[src/rtl/instr_fetch.sv]
// -----------------------------------------------------------------------------
// instr_fetch: instruction-fetch stage of the pipelined MIPS core.
// It owns the PC, drives instr_pc into MEMORY's combinational instruction port,
// and captures the returned word into the IF/ID register. It also handles the
// stall / flush / branch redirect / halt requests from decode and hazard logic.
//
// Optional feature: define FETCH_BOUNDS_CHECK_EN to check the PC against
// [TEXT_LO, TEXT_HI] before each issue. An out-of-range PC halts the stage and
// raises fetch_fault. Without the macro, fetch_fault is a constant 0.
//
// Ports:
//   clk, rst                  core clock, synchronous active-high reset
//   stall, flush              hold PC + IF/ID / bubble IF/ID
//   branch_taken, branch_target  PC redirect (word aligned)
//   halt_req                  stop fetching until reset
//   instr_pc  (out)           current PC to MEMORY
//   instr_in  (in)            word returned by MEMORY in the same cycle
//   ifid_instr, ifid_pc_plus4, ifid_valid  IF/ID pipeline register
//   halted, fetch_fault       status
//   fetch_count               saturating count of issued instructions
// -----------------------------------------------------------------------------
`ifndef TEXT_SIZE_LO
`define TEXT_SIZE_LO 32'h0040_0000
`endif
`ifndef TEXT_SIZE_HI
`define TEXT_SIZE_HI 32'h0040_FFFC
`endif

module instr_fetch #(
   parameter logic [31:0] TEXT_LO = `TEXT_SIZE_LO,
   parameter logic [31:0] TEXT_HI = `TEXT_SIZE_HI
) (
   input  logic        clk,
   input  logic        rst,
   input  logic        stall,
   input  logic        flush,
   input  logic        branch_taken,
   input  logic [31:0] branch_target,
   input  logic        halt_req,
   output logic [31:0] instr_pc,
   input  logic [31:0] instr_in,
   output logic [31:0] ifid_instr,
   output logic [31:0] ifid_pc_plus4,
   output logic        ifid_valid,
   output logic        halted,
   output logic        fetch_fault,
   output logic [31:0] fetch_count
);

   typedef enum logic {S_RUN = 1'b0, S_HALT = 1'b1} state_e;

   state_e      state_q;
   logic [31:0] pc_q;
   logic [31:0] instr_q;
   logic [31:0] pc4_q;
   logic        valid_q;
   logic [31:0] cnt_q;

   logic [31:0] pc_plus4;
   logic        pc_oob;
   logic        fetch_ok;

   // PC+4 wraps modulo 2^32 by construction.
   assign pc_plus4 = pc_q + 32'd4;
   assign pc_oob   = (pc_q < TEXT_LO) || (pc_q > TEXT_HI);

`ifdef FETCH_BOUNDS_CHECK_EN
   logic fault_q;
   assign fetch_ok    = ~pc_oob;
   assign fetch_fault = fault_q;
`else
   logic unused_oob;
   assign unused_oob  = pc_oob;
   assign fetch_ok    = 1'b1;
   assign fetch_fault = 1'b0;
`endif

   // Low target bits are dropped: the PC is always word aligned.
   logic unused_bt_lsb;
   assign unused_bt_lsb = ^branch_target[1:0];

   assign instr_pc      = pc_q;
   assign ifid_instr    = instr_q;
   assign ifid_pc_plus4 = pc4_q;
   assign ifid_valid    = valid_q;
   assign halted        = (state_q == S_HALT);
   assign fetch_count   = cnt_q;

   // Fetch FSM, PC and IF/ID register.
   always_ff @(posedge clk) begin
      if (rst) begin
         state_q <= S_RUN;
         pc_q    <= {TEXT_LO[31:2], 2'b00};
         instr_q <= '0;
         pc4_q   <= '0;
         valid_q <= 1'b0;
         cnt_q   <= '0;
`ifdef FETCH_BOUNDS_CHECK_EN
         fault_q <= 1'b0;
`endif
      end else begin
         case (state_q)
            S_RUN: begin
               if (halt_req) begin
                  state_q <= S_HALT;
                  instr_q <= '0;
                  pc4_q   <= '0;
                  valid_q <= 1'b0;
               end else if (branch_taken) begin
                  // Wrong-path word is squashed; no delay slot.
                  pc_q    <= {branch_target[31:2], 2'b00};
                  instr_q <= '0;
                  pc4_q   <= '0;
                  valid_q <= 1'b0;
               end else if (stall) begin
                  if (flush) begin
                     instr_q <= '0;
                     pc4_q   <= '0;
                     valid_q <= 1'b0;
                  end
               end else if (!fetch_ok) begin
                  state_q <= S_HALT;
                  instr_q <= '0;
                  pc4_q   <= '0;
                  valid_q <= 1'b0;
`ifdef FETCH_BOUNDS_CHECK_EN
                  fault_q <= 1'b1;
`endif
               end else if (flush) begin
                  pc_q    <= pc_plus4;
                  instr_q <= '0;
                  pc4_q   <= '0;
                  valid_q <= 1'b0;
               end else begin
                  pc_q    <= pc_plus4;
                  instr_q <= instr_in;
                  pc4_q   <= pc_plus4;
                  valid_q <= 1'b1;
                  if (cnt_q != 32'hFFFF_FFFF) begin
                     cnt_q <= cnt_q + 32'd1;
                  end
               end
            end
            default: begin
               // HALT: PC frozen, IF/ID bubbled, exit only through reset.
               instr_q <= '0;
               pc4_q   <= '0;
               valid_q <= 1'b0;
            end
         endcase
      end
   end

endmodule
[config.mk]
export PLATFORM = ihp-sg13g2
export DESIGN_NAME = instr_fetch
export DESIGN_NICKNAME = d
export VERILOG_FILES = /design/src/rtl/instr_fetch.sv
export SDC_FILE = /design/constraint.sdc
export NUM_CORES = 1
export LEC_CHECK = 0
export BUFFER_PORTS_ARGS = -buffer_cell sg13g2_buf_2
export CORE_UTILIZATION = 30
export CTS_BUF_LIST = sg13g2_buf_8
export DETAILED_ROUTE_END_ITERATION = 6
export PLACE_DENSITY = 0.51
export SYNTH_ARGS = -nofsm -noshare
export SYNTH_HDL_FRONTEND = slang
export SYNTH_SLANG_ARGS = --single-unit
[constraint.sdc]
create_clock -name clk -period 2.85 [get_ports clk]
set_input_delay 0.1425 -clock clk [delete_from_list [all_inputs] [get_ports clk]]
set_output_delay 0.1425 -clock clk [all_outputs]
set_load 0.02 [all_outputs]
==> load_flow_metrics.sql, run 1 <==
INSERT INTO impl_metrics (metric_group, metric, value, unit) VALUES
('grt', 'grt_first_pass_wirelength', '47.2', 'mm'),
('sta', 'finalHoldViolations', '0', ''),
('sta', 'final_max_slew_viol_count', '0', ''),
('layout', 'fillers', '2677', ''),
('layout', 'drive_above_1_share', '21.5', '%'),
('placed_design', 'place.detailed.hpwl', '24.7', 'mm'),
('worst_setup_path', 'worst-endpoint-arrival', '2120', 'ps'),
('synthesis', 'yosysUniqueCellTypes', '33', ''),
('sta', 'drv_fanout', '1', ''),
('sta', 'timing.setup.tns', '0', 'ps'),
('run_status', 'violations', 'max-fanout violations', ''),
('synthesis', 'ys_seq_elements', '126', ''),
('clock_network', 'cts_resized', '0', ''),
('pwr', 'max-vdd-ir-drop', '0.00345', 'V'),
('synthesis', 'synth-warning-count', '1', ''),
('worst_setup_path', 'timing.rr.end', 'ifid_pc_plus4[30]', ''),
('die', 'floorplan.die.height', '239', 'um'),
('sta', 'worst-slew-pin-transition', '427', 'ps'),
('clock_network', 'cts-buffers-inserted', '49', ''),
('pwr', 'power.share.sequential', '53.8', '%'),
('drt', 'drt-total-wl', '31.0', 'mm'),
('die', 'die_ar', '57000', 'um^2'),
('die', 'die_x', '239', 'um'),
('sta', 'slew-limit-headroom', '83.0', '%'),
('worst_setup_path', 'crit_type', 'reg2reg', ''),
('drt', 'drc_errors', '0', ''),
('die', 'effective_utilization_at_floorplan', '30.6', '%'),
('synthesis', 'synth_top_area_share', '49.6', '%'),
('worst_setup_path', 'timing.reg2reg.worst_path_depth', '6', ''),
('layout', 'mostFrequentLayoutCell', 'buf_2', ''),
('placed_design', 'detailed_place.area', '15000', 'um^2'),
('synthesis', 'synth_top_area_cell', 'dfrbpq_1', ''),
('run_status', 'result_of_the_run', 'finished, violations left', ''),
('min_path', 'holdCritPathClass', 'in2reg', ''),
('grt', 'grt_antenna_before_repair', '0', ''),
('worst_setup_path', 'timing.critical_path.required', '3020', 'ps'),
('layout', 'top_library_cells_by_usage_in_the_layout_fill_and_taps_aside', '193 x buf_2, 126 x dfrbpq_1, 126 x tiehi', ''),
('layout', 'areaGrowthSynthToFinish', '29.8', '%'),
('worst_setup_path', 'cp_cell_sequence', 'nand3_1 -> nor4_2 -> nand4_1 -> or2_1 -> xnor2_1 -> a21oi_1', ''),
('synthesis', 'synthCells', '802', ''),
('grt', 'grt_pass1_vias', '6776', ''),
('layout', 'layout.cell_area.non_filler', '16100', 'um^2'),
('clock_network', 'htreeDepth', '5', ''),
('pwr', 'power.switching', '0.780', 'mW'),
('pwr', 'share_clk_of_total_power', '41.2', '%'),
('sta', 'fmax', '514', 'MHz'),
('pwr', 'switching_share', '17.2', '%'),
('synthesis', 'synth-seq-area-share', '49.6', '%'),
('sta', 'finalCritPeriodShare', '68.2', '%'),
('die', 'rows', '53', ''),
('worst_setup_path', 'crit_path_max_fanout', '8', ''),
('worst_setup_path', 'cp-end-kind', 'flop', ''),
('sta', 'setup_viol', '0', ''),
('grt', 'pin_count_of_the_biggest_net_entering_global_routing', '17', ''),
('layout', 'design.final.nets', '1235', ''),
('drt', 'dr.first_iter.drc_count', '236', ''),
('worst_setup_path', 'ff2ff_setup_slack', '910', 'ps'),
('die', 'floorplan.io_pins', '201', ''),
('sta', 'final_period_demand_of_the_worst_path', '1940', 'ps'),
('min_path', 'hold_path_depth', '3', ''),
('sta', 'grt_setup_unrepaired', 'no', ''),
('die', 'core_region_area', '40700', 'um^2'),
('synthesis', 'postSynthAreaPerCell', '15.5', 'um^2'),
('synthesis', 'synth_area', '12400', 'um^2'),
('sta', 'holdWs', '32.0', 'ps'),
('clock_network', 'hold_buffers', '0', ''),
('drt', 'antenna_left', '0', ''),
('flow_run', 'max_cap_violations', '0', ''),
('min_path', 'min_delay_worst_endpoint', 'ifid_instr[12]', ''),
('placed_design', 'gp_routability_congestion', '0.543', ''),
('placed_design', 'buffer_ports.inserted', '193', '');
-- area by class of cell --
class,instances,area [um^2],area share (%)
sequential,126,6170,38.2
multi-input combinational,577,5510,34.1
timing repair buffer,257,2220,13.7
clock buffer,49,1160,7.16
tie,131,951,5.89
inverter,23,125,0.776
clock inverter,2,10.9,0.0674
-- layer usage --
layer | wire length (um) | part of all wire [%] | global-route usage (%) | up-vias
Metal1 | - | - | - | 3402
Metal2 | 16100 | 52 | 17.0 | 2713
Metal3 | 14600 | 47 | 12.3 | 64
Metal4 | 344 | 1.1 | 0.0536 | 2
Metal5 | 3 | 0.0097 | 0 | -
-- critical path, delay by kind of cell (launching register included) --
| kind | cells | cell delay [ps] |
|---|---|---|
| flip-flops | 1 | 260 |
| XOR/XNOR | 1 | 100 |
| AND/OR/NAND/NOR | 4 | 1390 |
| AO/OA/AOI/OAI | 1 | 80 |
-- stage by stage --
| step | worst slack (ps) | util [%] | cells | power [mW] |
|---|---|---|---|---|
| 2_1_floorplan | 1420 | - | 931 | 2.60 |
| 3_3_place_gp | 935 | 36.8 | 1114 | 2.69 |
| 3_5_place_dp | 920 | 36.8 | 1114 | 2.69 |
| 4_1_cts | 908 | 39.7 | 1165 | 4.59 |
| 5_1_grt | 747 | 39.7 | 1165 | 4.72 |
| 6_report | 905 | 39.7 | 1165 | 4.55 |
-- state kept, by name, indices dropped and copies added, names as in the netlist --
name and flops:
fetch_count 32, halted 1, ifid_instr 32, ifid_pc_plus4 30
ifid_valid 1, instr_pc 30
-- worst max-delay path by stage --
stage,slack [ps],end,startpoint,cells after the start
detailed placement,920,ifid_pc_plus4[30],instr_pc[3],6
floorplan,1420,ifid_pc_plus4[30],instr_pc[3],9
global route,750,ifid_pc_plus4[30],instr_pc[3],6
finish,910,ifid_pc_plus4[30],instr_pc[3],6
CTS,910,ifid_pc_plus4[30],instr_pc[3],6
global placement,940,ifid_pc_plus4[30],instr_pc[3],6
-- power groups by stage --
stage / logic, mW / clock network, mW / registers, mW
floorplan: 0.128 / 0 / 2.47
global placement: 0.227 / 0 / 2.46
detailed placement: 0.227 / 0 / 2.47
CTS: 0.228 / 1.92 / 2.45
global route: 0.257 / 2.01 / 2.45
finish: 0.227 / 1.87 / 2.45
-- synth_stat cells (all sizes together) (19+ instances only) --
cell type / count
dfrbpq: 126
nor2: 106
a21oi: 93
buf: 74
nand2: 65
and2: 54
o21ai: 45
nor3: 28
nand3: 25
xnor2: 25
xor2: 24
inv: 23
nand4: 22
a22oi: 19
-- logic make-up (layout without fill, tap and decap cells) --
logic type	count (synthesis)	after routing	share of synthesized area (%)
buffers and inverters	97	331	5.97
flip-flops	126	126	49.6
other	2	131	0.117
AND/OR/NAND/NOR	359	359	25.5
AO/OA/AOI/OAI	167	167	12.8
XOR/XNOR	49	49	5.72
multiplexers	2	2	0.292
No activity file was read; power rests on OpenSTA's default activity.
==> run 2: changes to the inputs <==
--- a/config.mk
+++ b/config.mk
@@ -9,7 +9,7 @@
 export CORE_UTILIZATION = 30
 export CTS_BUF_LIST = sg13g2_buf_8
 export DETAILED_ROUTE_END_ITERATION = 6
-export PLACE_DENSITY = 0.51
+export PLACE_DENSITY = 0.53
 export SYNTH_ARGS = -nofsm -noshare
 export SYNTH_HDL_FRONTEND = slang
 export SYNTH_SLANG_ARGS = --single-unit
==> constraint.sdc (replaced) <==
create_clock -name clk -period 1.59 [get_ports clk]
set_input_delay 0.0795 -clock clk [delete_from_list [all_inputs] [get_ports clk]]
set_output_delay 0.0795 -clock clk [all_outputs]
set_load 0.02 [all_outputs]
==> run 2 against run 1 <==
The flow still finishes with violations (max-fanout violations). Design area increased by 6.0%. Wire length increased by 0.91%. Via count increased by 4.3%. Hold slack got worse by 4.9 ps. Setup slack got worse by 780 ps. Final cell count increased by 7.2%. Highest routed layer is now Metal4. Flip-flop and latch count unchanged. Clock power increased by 80%.
==> load_flow_metrics.sql, run 2 (synthesis gave the netlist of run 1 again) <==
INSERT INTO impl_metrics (metric_group, metric, value, unit) VALUES
('run_status', 'result_of_the_run', 'finished, violations left', ''),
('run_status', 'violations', 'max-fanout violations', ''),
('sta', 'drv_fanout', '1', ''),
('grt', 'grt_pass1_vias', '6770', ''),
('layout', 'design.final.nets', '1319', ''),
('grt', 'globalRoute.totalOverflow', '0', ''),
('layout', 'top_library_cells_by_usage_in_the_layout_fill_and_taps_aside', '203 x buf_2, 126 x dfrbpq_1, 126 x tiehi', ''),
('worst_setup_path', 'cp_cell_sequence', 'nand3_1 -> nor4_2 -> buf_1 -> nand4_1 -> buf_1 -> or2_1 -> xnor2_1 -> a21oi_1', ''),
('grt', 'grt_overall_usage', '7.19', '%'),
('drt', 'vias', '6449', ''),
('flow_run', 'max_cap_violations', '0', ''),
('pwr', 'report.power.total', '8.22', 'mW'),
('worst_setup_path', 'delay_contributed_by_the_slowest_stage_of_the_critical_path', '200', 'ps'),
('die', 'die_x', '239', 'um'),
('sta', 'final_max_slew_viol_count', '0', ''),
('placed_design', 'buffer_ports.inserted', '193', ''),
('die', 'effective_utilization_at_floorplan', '30.6', '%'),
('drt', 'drt-total-wl', '31.3', 'mm'),
('sta', 'worst-slew-pin-transition', '296', 'ps'),
('worst_setup_path', 'timing.critical_path.required', '1760', 'ps'),
('clock_network', 'clock_latency', '300', 'ps'),
('sta', 'skew', '6.46', 'ps'),
('die', 'floorplan.io_pins', '201', ''),
('die', 'die_ar', '57000', 'um^2'),
('placed_design', 'gp_routability_congestion', '0.548', ''),
('clock_network', 'cts_resized', '0', ''),
('worst_setup_path', 'path_common_cell', 'buf_1', ''),
('drt', 'wl_per_cell', '25.1', 'um'),
('pwr', 'leakage', '1540', 'nW'),
('layout', 'mostFrequentLayoutCell', 'buf_2', ''),
('drt', 'dr.first_iter.drc_count', '302', ''),
('sta', 'timing.setup.tns', '0', 'ps'),
('sta', 'grt_setup_unrepaired', 'no', ''),
('layout', 'drive_above_1_share', '20.9', '%'),
('sta', 'slew-limit-headroom', '88.2', '%'),
('layout', 'areaGrowthSynthToFinish', '37.5', '%'),
('clock_network', 'ctsLongestPathBuffers', '3', ''),
('worst_setup_path', 'timing.critical_path.buf_inv', '2', ''),
('worst_setup_path', 'slowest_cell_on_the_critical_path', 'nand3_1', ''),
('drt', 'routed_via_density', '5.16', ''),
('drt', 'detailedRoute.firstPassIterationCount', '4', ''),
('grt', 'grt_antenna_before_repair', '0', ''),
('sta', 'finalCritPeriodShare', '92.1', '%'),
('worst_setup_path', 'worst-endpoint-arrival', '1630', 'ps'),
('die', 'core_region_area', '40700', 'um^2'),
('worst_setup_path', 'start_kind', 'flop', ''),
('clock_network', 'cts-buffers-inserted', '49', ''),
('die', 'tap-cell-count', '0', ''),
('worst_setup_path', 'worst_path_dominant_cell_family', 'simple AND/OR/NAND/NOR gates', ''),
('layout', 'ant_diodes', '0', ''),
('grt', 'pin_count_of_the_biggest_net_entering_global_routing', '17', ''),
('grt', 'grt_first_pass_wirelength', '46.9', 'mm'),
('worst_setup_path', 'crit_type', 'reg2reg', ''),
('placed_design', 'place.detailed.hpwl', '24.8', 'mm'),
('clock_network', 'tritoncts', 'done', ''),
('clock_network', 'clockRootBuffer', 'buf_8', ''),
('worst_setup_path', 'cp-end-kind', 'flop', ''),
('die', 'floorplan.die.height', '239', 'um'),
('die', 'rows', '53', ''),
('sta', 'setup_viol', '0', ''),
('sta', 'finalHoldViolations', '0', ''),
('sta', 'final_period_demand_of_the_worst_path', '1460', 'ps'),
('drt', 'drc_errors', '0', ''),
('min_path', 'holdCritPathClass', 'in2reg', ''),
('worst_setup_path', 'crit_path_max_fanout', '8', ''),
('pwr', 'max-vdd-ir-drop', '0.0118', 'V'),
('clock_network', 'cts.sink_count', '126', ''),
('pwr', 'p_per_area', '481', 'nW/um^2'),
('clock_network', 'htreeDepth', '5', ''),
('drt', 'antenna_left', '0', ''),
('clock_network', 'clk_pin_slew', '30', 'ps'),
('sta', 'fmax', '683', 'MHz');
-- run 2: changes by cell type in the layout (fill, tap and decap cells not counted), sizes merged --
cell / delta
dlygate4sd3: +36
buf: +48
-- run 2: per-layer routing --
layer	vias up	part of all wire, %	wire [um]	track usage [%]
Metal2	2785	52	16200	17.0
Metal1	3588	-	-	-
Metal5	-	0	0	0
Metal3	76	47	14800	12.2
Metal4	0	1.2	371	0.0230
-- run 2: power breakdown --
part           internal [mW]  switching [mW]
registers               4.35          0.0251
logic                  0.204           0.282
clock network           2.25            1.11
total                   6.80            1.42
-- run 2: stage by stage --
step           utilization, %  instance area (um^2)  setup WS [ps]  instances  hold WS (ps)
6_report                 42.0                 17100            126       1249          27.0
5_1_grt                  42.0                 17100           1.01       1249          8.57
4_1_cts                  41.9                 17000           22.8       1243          3.99
3_5_place_dp             37.6                 15300           36.3       1157           272
3_3_place_gp             37.6                 15300           51.7       1157           271
2_1_floorplan               -                 13400            161        931           198
-- run 2: final timing paths --
kind | startpoint | to | slack (ps) | depth (start not counted)
hold / removal | branch_target[14] | instr_pc[14] | 30 | 3
setup reg to reg | instr_pc[4] | ifid_pc_plus4[30] | 130 | 8
setup / recovery | instr_pc[4] | ifid_pc_plus4[30] | 130 | 8
hold reg to reg | ifid_valid | ifid_valid | 290 | 2
-- run 2: timing repair --
item / in CTS / in global routing
setup buffers: 0 / 5
hold buffers: 35 / 1
endpoints found under the hold margin: 35 / 1
endpoints found under the setup margin: 0 / 15
-- run 2: tightest hold or removal path: cells and delay by family --
family                 cells  cell delay [ps]
AO/OA/AOI/OAI              2              150
buffers and inverters      1               60
-- run 2: layout make-up --
type / count / area (um^2)
Clock inverter: 2 / 10.9
Clock buffer: 49 / 1160
Multi-Input combinational cell: 577 / 5510
Inverter: 23 / 125
Tie cell: 131 / 951
Timing Repair Buffer: 341 / 3180
Fill cell: 2636 / 23600
Sequential cell: 126 / 6170
==> run 3: changes to the inputs <==
--- a/config.mk
+++ b/config.mk
@@ -9,7 +9,6 @@
 export CORE_UTILIZATION = 30
 export CTS_BUF_LIST = sg13g2_buf_8
 export DETAILED_ROUTE_END_ITERATION = 6
-export PLACE_DENSITY = 0.53
 export SYNTH_ARGS = -nofsm -noshare
 export SYNTH_HDL_FRONTEND = slang
 export SYNTH_SLANG_ARGS = --single-unit
==> run 3 against run 2 <==
The flow still finishes with violations (max-fanout violations). Wire length increased by 0.58%. Hold slack worse by 5.4 ps. Flip-flop and latch count is the same. Critical path depth shrank 1. Count of clock-buffer cells in the layout unchanged. Maximum frequency is 0.77% higher. Critical path type unchanged. Die area stayed put. Clock skew shrank 1.3 ps.
==> load_flow_metrics.sql, run 3 (synthesis gave the netlist of run 1 again) <==
INSERT INTO impl_metrics (metric_group, metric, value, unit) VALUES
('die', 'tap-cell-count', '0', ''),
('pwr', 'max-vdd-ir-drop', '0.00823', 'V'),
('placed_design', 'place.detailed.hpwl', '24.7', 'mm'),
('sta', 'timing.final.ws_setup', '137', 'ps'),
('pwr', 'switching_share', '17.2', '%'),
('flow_run', 'max_cap_violations', '0', ''),
('layout', 'areaGrowthSynthToFinish', '37.2', '%'),
('sta', 'holdWs', '21.7', 'ps'),
('placed_design', 'gp_routability_congestion', '0.556', ''),
('worst_setup_path', 'worst-endpoint-arrival', '1620', 'ps'),
('pwr', 'cell_internal_power_dissipation', '6.81', 'mW'),
('layout', 'top_library_cells_by_usage_in_the_layout_fill_and_taps_aside', '200 x buf_2, 126 x dfrbpq_1, 126 x tiehi', ''),
('pwr', 'power.switching', '1.41', 'mW'),
('sta', 'fmax', '688', 'MHz'),
('sta', 'final_max_slew_viol_count', '0', ''),
('grt', 'grt_pass1_vias', '6795', ''),
('pwr', 'p_per_area', '481', 'nW/um^2'),
('sta', 'finalCritPeriodShare', '91.4', '%'),
('placed_design', 'placedCellCount', '1146', ''),
('drt', 'dr.first_iter.drc_count', '246', ''),
('die', 'rows', '53', ''),
('layout', 'mostFrequentLayoutCell', 'buf_2', ''),
('grt', 'pin_count_of_the_biggest_net_entering_global_routing', '17', ''),
('sta', 'skew', '5.17', 'ps'),
('die', 'core_region_area', '40700', 'um^2'),
('die', 'floorplan.io_pins', '201', ''),
('worst_setup_path', 'crit_type', 'reg2reg', ''),
('pwr', 'power.share.sequential', '53.2', '%'),
('clock_network', 'clockRootBuffer', 'buf_8', ''),
('min_path', 'hold_path_depth', '3', ''),
('sta', 'final_period_demand_of_the_worst_path', '1450', 'ps'),
('pwr', 'leakage', '1570', 'nW'),
('worst_setup_path', 'cp-end-kind', 'flop', ''),
('worst_setup_path', 'timing.reg2reg.worst_path_depth', '7', ''),
('drt', 'routed_via_density', '5.27', ''),
('clock_network', 'tritoncts', 'done', ''),
('run_status', 'violations', 'max-fanout violations', ''),
('grt', 'grt_antenna_before_repair', '0', ''),
('pwr', 'report.power.total', '8.22', 'mW'),
('drt', 'detailedRoute.firstPassIterationCount', '4', ''),
('clock_network', 'cts.sink_count', '126', ''),
('drt', 'wl_per_cell', '25.4', 'um'),
('layout', 'drive_above_1_share', '21.4', '%'),
('layout', 'ant_diodes', '0', ''),
('grt', 'grt_first_pass_wirelength', '47.7', 'mm'),
('die', 'effective_utilization_at_floorplan', '30.6', '%'),
('worst_setup_path', 'crit_path_max_fanout', '4', ''),
('clock_network', 'cts-buffers-inserted', '49', ''),
('grt', 'grt_overall_usage', '7.26', '%'),
('grt', 'globalRoute.totalOverflow', '0', ''),
('min_path', 'holdCritPathClass', 'in2reg', ''),
('sta', 'drv_fanout', '1', ''),
('clock_network', 'ctsLongestPathBuffers', '3', ''),
('worst_setup_path', 'start_kind', 'flop', ''),
('sta', 'worst-slew-pin-transition', '336', 'ps'),
('clock_network', 'clock_latency', '300', 'ps'),
('run_status', 'result_of_the_run', 'finished, violations left', ''),
('sta', 'grt_setup_unrepaired', 'no', ''),
('sta', 'slew-limit-headroom', '86.6', '%'),
('drt', 'antenna_left', '0', ''),
('die', 'floorplan.die.height', '239', 'um'),
('sta', 'finalHoldViolations', '0', ''),
('die', 'die_ar', '57000', 'um^2'),
('sta', 'setup_viol', '0', ''),
('drt', 'drt-total-wl', '31.5', 'mm'),
('layout', 'post_layout_nonfiller_instances', '1237', ''),
('die', 'die_x', '239', 'um'),
('pwr', 'power_frac_comb', '5.9', '%'),
('placed_design', 'dp_worst_setup_slack', '-18.2', 'ps'),
('drt', 'vias', '6513', ''),
('layout', 'post-route-util', '42.0', '%'),
('worst_setup_path', 'timing.critical_path.required', '1750', 'ps'),
('drt', 'drc_errors', '0', ''),
('clock_network', 'htreeDepth', '5', ''),
('layout', 'design.final.nets', '1307', ''),
('clock_network', 'clk_pin_slew', '20', 'ps'),
('pwr', 'share_clk_of_total_power', '40.9', '%'),
('placed_design', 'buffer_ports.inserted', '193', '');
run 3: power groups by stage:
stage               Combinational [mW]  Clock, mW  Sequential (mW)
floorplan                        0.230          0             4.43
global placement                 0.427          0             4.41
detailed placement               0.429          0             4.41
CTS                              0.483       3.43             4.37
global route                     0.539       3.60             4.38
finish                           0.486       3.36             4.37
run 3: cell type report:
type | count | area (um^2)
sequential | 126 | 6170
clock inverter | 2 | 10.9
tie | 131 | 951
clock buffer | 49 | 1160
inverter | 23 | 125
timing repair buffer | 329 | 3140
multi-input combinational | 577 | 5510
fill | 2519 | 23600
run 3: what timing repair did:
action,4_1_cts,5_1_grt
cloned,0,0
setup buffers,2,3
hold buffers,35,0
pin swaps,1,3
gates resized for setup,0,1
endpoints found under the setup margin,1,9
endpoints found under the hold margin,36,0
run 3: path summary, 6_finish.rpt:
check                                  startpoint               end  slack, ps
worst min-delay path            branch_target[31]      instr_pc[31]         20
worst min register to register   ifid_pc_plus4[9]  ifid_pc_plus4[9]        290
worst max-delay path                 instr_pc[12]      instr_pc[19]        140
worst max register to register       instr_pc[12]      instr_pc[19]        140
run 3: critical path: stages, from the launching register on:
cell and delay [ps]:
dfrbpq_1 210, nand4_1 210, nor2_1 230, nand3_1 230
buf_1 140, nor3_1 110, o21ai_1 90, a21oi_1 100
run 3: through the flow:
stage	TNS (ps)	area, um^2
2_1_floorplan	0	13400
3_3_place_gp	0	15300
3_5_place_dp	-18.2	15300
4_1_cts	0	17000
5_1_grt	0	17100
6_report	0	17100
run 3: per-layer routing:
layer / routed length (um) / global-route usage, % / up-vias
Metal1: - / - / 3552
Metal2: 16000 / 16.9 / 2882
Metal3: 15100 / 12.5 / 79
Metal4: 366 / 0 / 0
Metal5: 0 / 0 / -
